File: src/rtl/arc4_key_search_ctrl.sv
// Key-search sequencer: runs the arc4 core for each candidate key, then scans the
// length-prefixed plaintext for printable bytes. Optional KEY_SEARCH_COUNT_EN adds keys_tried_o.
module arc4_key_search_ctrl #(
    parameter logic [23:0] KEY_FIRST = 24'h000000,
    parameter logic [23:0] KEY_LAST  = 24'hFFFFFF,
    parameter logic [7:0]  CHAR_LO   = 8'h20,
    parameter logic [7:0]  CHAR_HI   = 8'h7E
) (
    input  logic        clk_i,
    input  logic        rst_n_i,
    input  logic        en_i,
    output logic        rdy_o,
    output logic        key_valid_o,
    output logic [23:0] key_o,
    output logic        a4_en_o,
    input  logic        a4_rdy_i,
    output logic [23:0] a4_key_o,
    output logic        pt_sel_o,
    output logic [7:0]  pt_addr_o,
    input  logic [7:0]  pt_rddata_i
`ifdef KEY_SEARCH_COUNT_EN
    ,
    output logic [23:0] keys_tried_o
`endif
);

    typedef enum logic [2:0] {
        S_IDLE, S_START, S_WAIT_BUSY, S_WAIT_DONE, S_LEN, S_SCAN, S_PASS, S_FAIL
    } state_t;

    state_t      state_q, state_d;
    logic [23:0] a4_key_q, a4_key_d;
    logic [23:0] key_q, key_d;
    logic        key_valid_q, key_valid_d;
    logic [7:0]  len_q, len_d;
    logic [7:0]  idx_q, idx_d;
    logic        byte_ok;
`ifdef KEY_SEARCH_COUNT_EN
    logic [23:0] cnt_q, cnt_d;
`endif

    always_ff @(posedge clk_i or negedge rst_n_i) begin
        if (!rst_n_i) begin
            state_q     <= S_IDLE;
            a4_key_q    <= KEY_FIRST;
            key_q       <= '0;
            key_valid_q <= 1'b0;
            len_q       <= '0;
            idx_q       <= '0;
`ifdef KEY_SEARCH_COUNT_EN
            cnt_q       <= '0;
`endif
        end else begin
            state_q     <= state_d;
            a4_key_q    <= a4_key_d;
            key_q       <= key_d;
            key_valid_q <= key_valid_d;
            len_q       <= len_d;
            idx_q       <= idx_d;
`ifdef KEY_SEARCH_COUNT_EN
            cnt_q       <= cnt_d;
`endif
        end
    end

    assign byte_ok = (pt_rddata_i >= CHAR_LO) && (pt_rddata_i <= CHAR_HI);

    // Read addresses are issued combinationally so each byte returns the very next cycle.
    always_comb begin
        state_d     = state_q;
        a4_key_d    = a4_key_q;
        key_d       = key_q;
        key_valid_d = key_valid_q;
        len_d       = len_q;
        idx_d       = idx_q;
        a4_en_o     = 1'b0;
        pt_sel_o    = 1'b0;
        pt_addr_o   = 8'h00;
`ifdef KEY_SEARCH_COUNT_EN
        cnt_d       = cnt_q;
`endif
        case (state_q)
            S_IDLE: begin
                if (en_i) begin
                    state_d     = S_START;
                    key_valid_d = 1'b0;
                    a4_key_d    = KEY_FIRST;
`ifdef KEY_SEARCH_COUNT_EN
                    cnt_d       = '0;
`endif
                end
            end
            S_START: begin
                if (a4_rdy_i) begin
                    a4_en_o = 1'b1;
                    state_d = S_WAIT_BUSY;
                end
            end
            S_WAIT_BUSY: begin
                if (!a4_rdy_i) state_d = S_WAIT_DONE;
            end
            S_WAIT_DONE: begin
                if (a4_rdy_i) begin
                    pt_sel_o = 1'b1;
                    state_d  = S_LEN;
                end
            end
            S_LEN: begin
                pt_sel_o = 1'b1;
                len_d    = pt_rddata_i;
                if (pt_rddata_i == 8'h00) begin
                    state_d = S_PASS;
                end else begin
                    pt_addr_o = 8'h01;
                    idx_d     = 8'h01;
                    state_d   = S_SCAN;
                end
            end
            S_SCAN: begin
                // pt_rddata_i holds the byte at idx_q; stop issuing on the first bad byte.
                pt_sel_o  = 1'b1;
                pt_addr_o = idx_q;
                if (!byte_ok) begin
                    state_d = S_FAIL;
                end else if (idx_q == len_q) begin
                    state_d = S_PASS;
                end else begin
                    pt_addr_o = idx_q + 8'd1;
                    idx_d     = idx_q + 8'd1;
                end
            end
            S_PASS: begin
                key_d       = a4_key_q;
                key_valid_d = 1'b1;
                state_d     = S_IDLE;
`ifdef KEY_SEARCH_COUNT_EN
                if (cnt_q != 24'hFFFFFF) cnt_d = cnt_q + 24'd1;
`endif
            end
            S_FAIL: begin
`ifdef KEY_SEARCH_COUNT_EN
                if (cnt_q != 24'hFFFFFF) cnt_d = cnt_q + 24'd1;
`endif
                if (a4_key_q == KEY_LAST) begin
                    key_valid_d = 1'b0;
                    state_d     = S_IDLE;
                end else begin
                    a4_key_d = a4_key_q + 24'd1;
                    state_d  = S_START;
                end
            end
            default: state_d = S_IDLE;
        endcase
    end

    assign rdy_o       = (state_q == S_IDLE);
    assign key_valid_o = key_valid_q;
    assign key_o       = key_q;
    assign a4_key_o    = a4_key_q;
`ifdef KEY_SEARCH_COUNT_EN
    assign keys_tried_o = cnt_q;
`endif

endmodule

File: config.mk
export PLATFORM = ihp-sg13g2
export DESIGN_NAME = arc4_key_search_ctrl
export DESIGN_NICKNAME = d
export VERILOG_FILES = /design/src/rtl/arc4_key_search_ctrl.sv
export SDC_FILE = /design/constraint.sdc
export NUM_CORES = 1
export LEC_CHECK = 0
export BUFFER_PORTS_ARGS = -buffer_cell sg13g2_buf_2
export CAP_MARGIN = 20
export CORE_ASPECT_RATIO = 0.6
export CORE_MARGIN = 22
export CORE_UTILIZATION = 56
export CTS_CLUSTER_DIAMETER = 50
export DETAILED_ROUTE_END_ITERATION = 16
export PLACE_DENSITY = 0.79
export REMOVE_ABC_BUFFERS = 1
export SETUP_SLACK_MARGIN = 0.05
export SLEW_MARGIN = 25
export SYNTH_ARGS = -nofsm -noshare
export SYNTH_HDL_FRONTEND = slang
export SYNTH_SLANG_ARGS = --single-unit
export TNS_END_PERCENT = 50
File: constraint.sdc
create_clock -name clk_i -period 1.9 [get_ports clk_i]
set_clock_uncertainty 0.1 [all_clocks]
set_input_delay 0.475 -clock clk_i [delete_from_list [all_inputs] [get_ports clk_i]]
set_output_delay 0.475 -clock clk_i [all_outputs]
set_load 0.02 [all_outputs]
==> results of run 1 <==
[path summary, 6_finish.rpt]
kind	slack, ns	from	cells past startpoint	endpoint
setup / recovery	-0.08	idx_q[5]	8	pt_addr_o[6]
hold / removal	0.18	key_o[15]	2	key_o[15]
setup reg to reg	0.19	a4_key_o[1]	7	a4_key_o[20]
hold reg to reg	0.18	key_o[15]	2	key_o[15]
max in group asynchronous	0.88	rst_n_i	3	idx_q[2]
min in group asynchronous	0.43	rst_n_i	2	a4_key_o[15]
[what timing repair did]
action,in CTS,in global routing
hold buffers,0,0
setup buffers,10,7
gates resized for setup,13,3
setup endpoints to repair,8,8
pin swaps,12,11
[state kept, by name (all words and copies together), names as in the netlist]
| register | flops |
|---|---|
| a4_key_o | 24 |
| key_valid_o | 1 |
| key_o | 24 |
| state_q | 3 |
| idx_q | 8 |
| len_q | 8 |
[layout make-up]
| class | instances | area, sq um |
|---|---|---|
| Inverter | 26 | 142 |
| Timing Repair Buffer | 153 | 1280 |
| Clock buffer | 17 | 749 |
| Clock inverter | 12 | 65.3 |
| Sequential cell | 68 | 3350 |
| Multi-Input combinational cell | 284 | 2910 |
| Fill cell | 519 | 3120 |
[critical path, cell delays in order (launching register included)]
cell,delay [ns]
dfrbpq_2,0.20
xnor2_1,0.12
and4_1,0.12
a221oi_1,0.15
buf_2,0.15
buf_2,0.11
a21o_1,0.12
nand2_1,0.05
buf_2,0.10
[power by group through the flow]
stage	Sequential [mW]	Clock [mW]	Combinational, mW
finish	2.80	1.80	1.43
global route	2.84	1.87	1.56
CTS	2.80	1.82	1.40
detailed placement	2.82	0	1.34
global placement	2.81	0	1.31
floorplan	2.96	0	0.595
[layout by cell type (no fill, tap or decap), types with 8 or more instances in the layout]
master and n:
buf_2 78, nor2_1 26, o21ai_1 34, nand3_1 26, a21o_1 11, buf_1 73
dfrbpq_1 60, nand4_1 13, inv_1 38, a22oi_1 14, xnor2_1 9, buf_16 16
nand2_1 49, a21oi_1 25, dfrbpq_2 8, mux2_1 21
[routing by layer]
layer | part of all wire [%] | global-route usage [%] | routed length, microns
Metal5 | 0.24 | 0 | 36
Metal4 | 3.5 | 0 | 527
Metal3 | 47 | 14.6 | 7070
Metal2 | 49 | 21.3 | 7270
[cells in the mapped netlist, types with 4 or more instances]
library cell  instances  area, sq um
a21oi_1              25          227
nand4_1              13          142
and4_1                8          116
xnor2_1               9          131
a22oi_1              14          152
mux2_1               21          381
nor3_1                4         36.3
inv_1                26          142
dfrbpq_1             68         3330
and3_1                7         88.9
nor2_1               26          189
o21ai_1              34          308
a21o_1               11          140
nand2_1              52          377
nand3_1              26          236
and2_1                7         63.5
or2_1                 5         45.4
nor4_1                5         54.4
buf_1                21          152
[stage by stage]
step	cell area, sq um	std cells	total power [mW]	worst slack (ns)
2_1_floorplan	6370	378	3.56	-0.112
3_3_place_gp	7510	514	4.11	0.00289
3_5_place_dp	7510	514	4.15	-0.0472
4_1_cts	8440	553	6.03	-0.0604
5_1_grt	8500	560	6.28	-0.185
6_report	8500	560	6.03	-0.0819
[logic make-up (layout without fill, tap and decap cells)]
logic type | count (synthesis) | after routing | synth area share (%)
buffers and inverters | 52 | 208 | 5.32
multiplexers | 21 | 21 | 5.79
XOR/XNOR | 10 | 10 | 2.21
AO/OA/AOI/OAI | 86 | 86 | 13.0
AND/OR/NAND/NOR | 167 | 167 | 23.0
flip-flops | 68 | 68 | 50.6
==> results.ini, run 1 <==
[detailed_routing]
drcViolationCount=0
vias=3502
routedWlPerCell_microns=26.6
ant_nets=0
drt-initial-drc-count=145
wl_mm=14.9
dr.pass1.iters=4
via_per_inst=6.25

[critical_path]
worstPathArrival_ns=1.41
cp_data_required_time_ns=1.32
path_max_fanout=4
cp-end-kind=primary output
crit_type=reg2out
start_kind=flop

[timing]
final.period_utilization_pct=104
slew_headroom_pct=84.0
rsz0062_at_grt=true
fin_ws_ns=-0.0819
hold_slack_ns=0.183
hold_viol=0
fmax_ghz=0.505
tns_ns=-0.422
period_minus_slack_ns=1.98
finalMaxSlewViolations=0
drv_fanout=1
worst_slew_pin_slew_ns=0.400
setup_viol=8

[run]
cap_violations=0

[grt]
grt_overflow=0
grt_antenna_before_repair=0
grt_pass1_vias=3545
grt_max_degree=17
grtUsageTotal_pct=8.76
grt_pass1_wl_mm=23.4

[final_layout]
antenna_cells=0
drive_above_1_share_pct=19.8
areaGrowthSynthToFinish_pct=29.2
fin_nets=562
utilization_pct=73.1

[pwr]
powerDensity_nw_per_um2=710
intPower_mw=4.44
p_leak_nw=259
sw_frac_of_total_pct=26.4
max-vdd-ir-drop_mv=5.36
power_frac_comb_pct=23.7
p_clk_share_pct=29.9
seqPwrFrac_pct=46.5
p_switching_mw=1.59

[place]
dpl.hpwl_mm=11.0
place_congestion=0.528
io_buffers=71

[floorplanning]
num_rows=22
die_area_sq_um=23500
coreArea_sq_um=11600
num_io_pins=72
initial_core_util_pct=56.6
die_w_microns=184
n_tap_cell=0
die_height_microns=128

[status]
violations=fanout limit, setup timing
status=finished, violations left

[yosys]
yosysWarnings=1
seq_area_frac_synth_pct=50.6
ys.flop_type=dfrbpq_1
ys_ff_latch=68
syn_inst=404
avgSynthCellArea_sq_um=16.3
syn_area_sq_um=6580
ys_types=30

[hold_path]
hold_class=reg2reg

[clock_network]
root_buffer=buf_8
cts_tree=done
clkLatencyLatePin_ns=0.29
ctsLongestPathBuffers=2
cts_buffers=17
clock_sinks=68
ctsHtreeMaxLevel=4
path_clk_slew_ns=0.03

(Power assumes the default switching activity.)
==> run 2: changes to the inputs <==
- ABC_AREA: default -> 1
- GPL_TIMING_DRIVEN: default -> 0
==> results.ini, run 2 <==
[status]
status=finished, violations left
violations=fanout limit, setup timing

[clock_network]
ctsHtreeMaxLevel=4
cts_tree=done
clock_sinks=68
cts_buffers=17
clkLatencyLatePin_ns=0.33
path_clk_slew_ns=0.04
cts_hold_buf=0
ctsLongestPathBuffers=2
root_buffer=buf_4

[final_layout]
mostFrequentLayoutCells=96 x buf_1, 87 x nand2_1, 68 x buf_2
ff_latch_area_sq_um=3360
drive_above_1_share_pct=26.0
areaGrowthSynthToFinish_pct=33.8
finalInstanceArea_sq_um=8350
layout.cells.most_common=buf_1
n_fill_cell=439
fin_nets=606
multi_input_area_sq_um=2580
antenna_cells=0

[critical_path]
path_max_fanout=4
path_common_cell=nand2_2
worstPathArrival_ns=1.79
worst_path_max_delay_cell=dfrbpq_2
cp_data_required_time_ns=1.32
critPathMaxStageDelay_ns=0.20
cp-end-kind=primary output
worstPathCellList=xnor2_1 > nand2_2 > nor3_2 > nand2_2 > nand2_2 > nor2_2 > nand2_2 > nor3_2 > nand2_2 > nor2b_2 > or2_1 > nand3_1 > buf_2 > inv_2 > buf_8
crit_type=reg2out
start_kind=flop

[floorplanning]
coreArea_sq_um=10800
die_area_sq_um=22700
num_io_pins=72
n_tap_cell=0
num_rows=21
die_height_microns=126
initial_core_util_pct=57.9
die_w_microns=180

[yosys]
yosysMostFrequentCell=nand2_1
synth_area_leaders=dfrbpq_1 53%, nand2_1 11%, nand3_1 6.7%, inv_1 4.5%, o21ai_1 4.4%
ys.flop_type=dfrbpq_1
syn_area_sq_um=6240
yosys-top-cells-count=95 x nand2_1, 68 x dfrbpq_1, 52 x inv_1, 46 x nand3_1, 32 x nor2_1
seq_area_frac_synth_pct=53.4
syn_inst=415
synth.top_cell.area_share_pct=53.4
yosysWarnings=1
synth_top_area_cell=dfrbpq_1
ys_types=25
avgSynthCellArea_sq_um=15.0
ys_ff_latch=68

[grt]
grtUsageTotal_pct=9.18
grt_overflow=0
grt_pass1_wl_mm=23.7
grt_antenna_before_repair=0
grt_pass1_vias=3545
grt_max_degree=17

[pwr]
sw_frac_of_total_pct=30.1
seqPwrFrac_pct=52.2
intPower_mw=4.07
p_switching_mw=1.75
p_leak_nw=218
max-vdd-ir-drop_mv=12.9
powerDensity_nw_per_um2=697
power_frac_comb_pct=29.4
p_clk_share_pct=18.4

[timing]
period_minus_slack_ns=2.36
hold_slack_ns=0.188
tns_ns=-2.65
setup_viol=9
drv_fanout=1
finalMaxSlewViolations=0
final.period_utilization_pct=124
fmax_ghz=0.424
worst_slew_pin_slew_ns=0.256
rsz0062_at_grt=true
slew_headroom_pct=89.8
fin_ws_ns=-0.461
hold_viol=0

[detailed_routing]
top_layer=Metal5
drcViolationCount=0
via_per_inst=5.98
drt-initial-drc-count=319
wl_mm=16.1
wl_metal3_mm=7.27
ant_nets=0
wl_metal4_microns=973
dr.pass1.iters=4
routedWlPerCell_microns=26.7
wl_metal2_mm=7.84
vias=3609

[place]
dp_slack_ns=-0.760
dpl.hpwl_mm=10.5
io_buffers=71
placed_area_sq_um=6930
place_congestion=0.518

[run]
cap_violations=0

[hold_path]
hold_class=reg2reg

run 2: per-layer routing:
layer,vias to the layer above,GRT usage (%)
Metal1,1764,-
Metal2,1674,22.4
Metal3,167,15.1
Metal4,4,0.203
Metal5,-,0
run 2: final timing paths:
kind,slack [ns],from,cells past startpoint,to
min in group asynchronous,0.43,rst_n_i,2,key_o[12]
max,-0.46,idx_q[7],15,pt_addr_o[6]
max in group asynchronous,0.69,rst_n_i,4,len_q[4]
min reg2reg,0.19,key_o[8],2,key_o[8]
min,0.19,key_o[8],2,key_o[8]
max reg2reg,-0.40,idx_q[7],25,idx_q[6]
run 2: logic make-up (layout without fill, tap and decap cells):
kind of cell | Yosys count | count (layout) | share of synthesized area [%]
DFF | 68 | 68 | 53.4
and+or+nand+nor | 210 | 210 | 27.7
xor gates and xnor gates | 12 | 12 | 2.79
AOI/OAI and AO/OA | 48 | 48 | 7.04
muxes | 5 | 5 | 1.48
buffers and inverters | 72 | 261 | 7.62
run 2: through the flow:
stage | std cells | utilization (%) | total power [mW]
finish | 604 | 77.4 | 5.82
global route | 604 | 77.4 | 6.08
CTS | 590 | 75.2 | 5.68
detailed placement | 499 | 64.3 | 4.53
global placement | 467 | 62.1 | 4.42
floorplan | 396 | - | 3.85
run 2: repair_timing:
item | in CTS | in global routing
setup buffers | 65 | 30
gates cloned | 0 | 0
endpoints found under the setup margin | 35 | 36
resized for setup | 48 | 30
pin swaps | 22 | 25
endpoints found under the hold margin | 0 | 0
run 2: layout make-up:
cell class	count	share of cell area [%]
Sequential cell	68	40.2
Multi-Input combinational cell	275	30.9
Timing Repair Buffer	179	19.8
Clock buffer	17	4.70
Inverter	53	3.67
Clock inverter	12	0.783
run 2: worst max-delay path, delay by kind of cell, from the launching register on:
family / cells / cell delay [ns]
XOR/XNOR: 1 / 0.12
flip-flops: 1 / 0.20
AND/OR/NAND/NOR: 11 / 0.92
buffers and inverters: 3 / 0.22
run 2: power by group through the flow:
stage / clock network, mW / registers [mW] / logic (mW)
2_1_floorplan: 0 / 3.21 / 0.636
3_3_place_gp: 0 / 3.01 / 1.41
3_5_place_dp: 0 / 3.03 / 1.49
4_1_cts: 1.07 / 3.02 / 1.58
5_1_grt: 1.14 / 3.08 / 1.86
6_report: 1.07 / 3.04 / 1.71
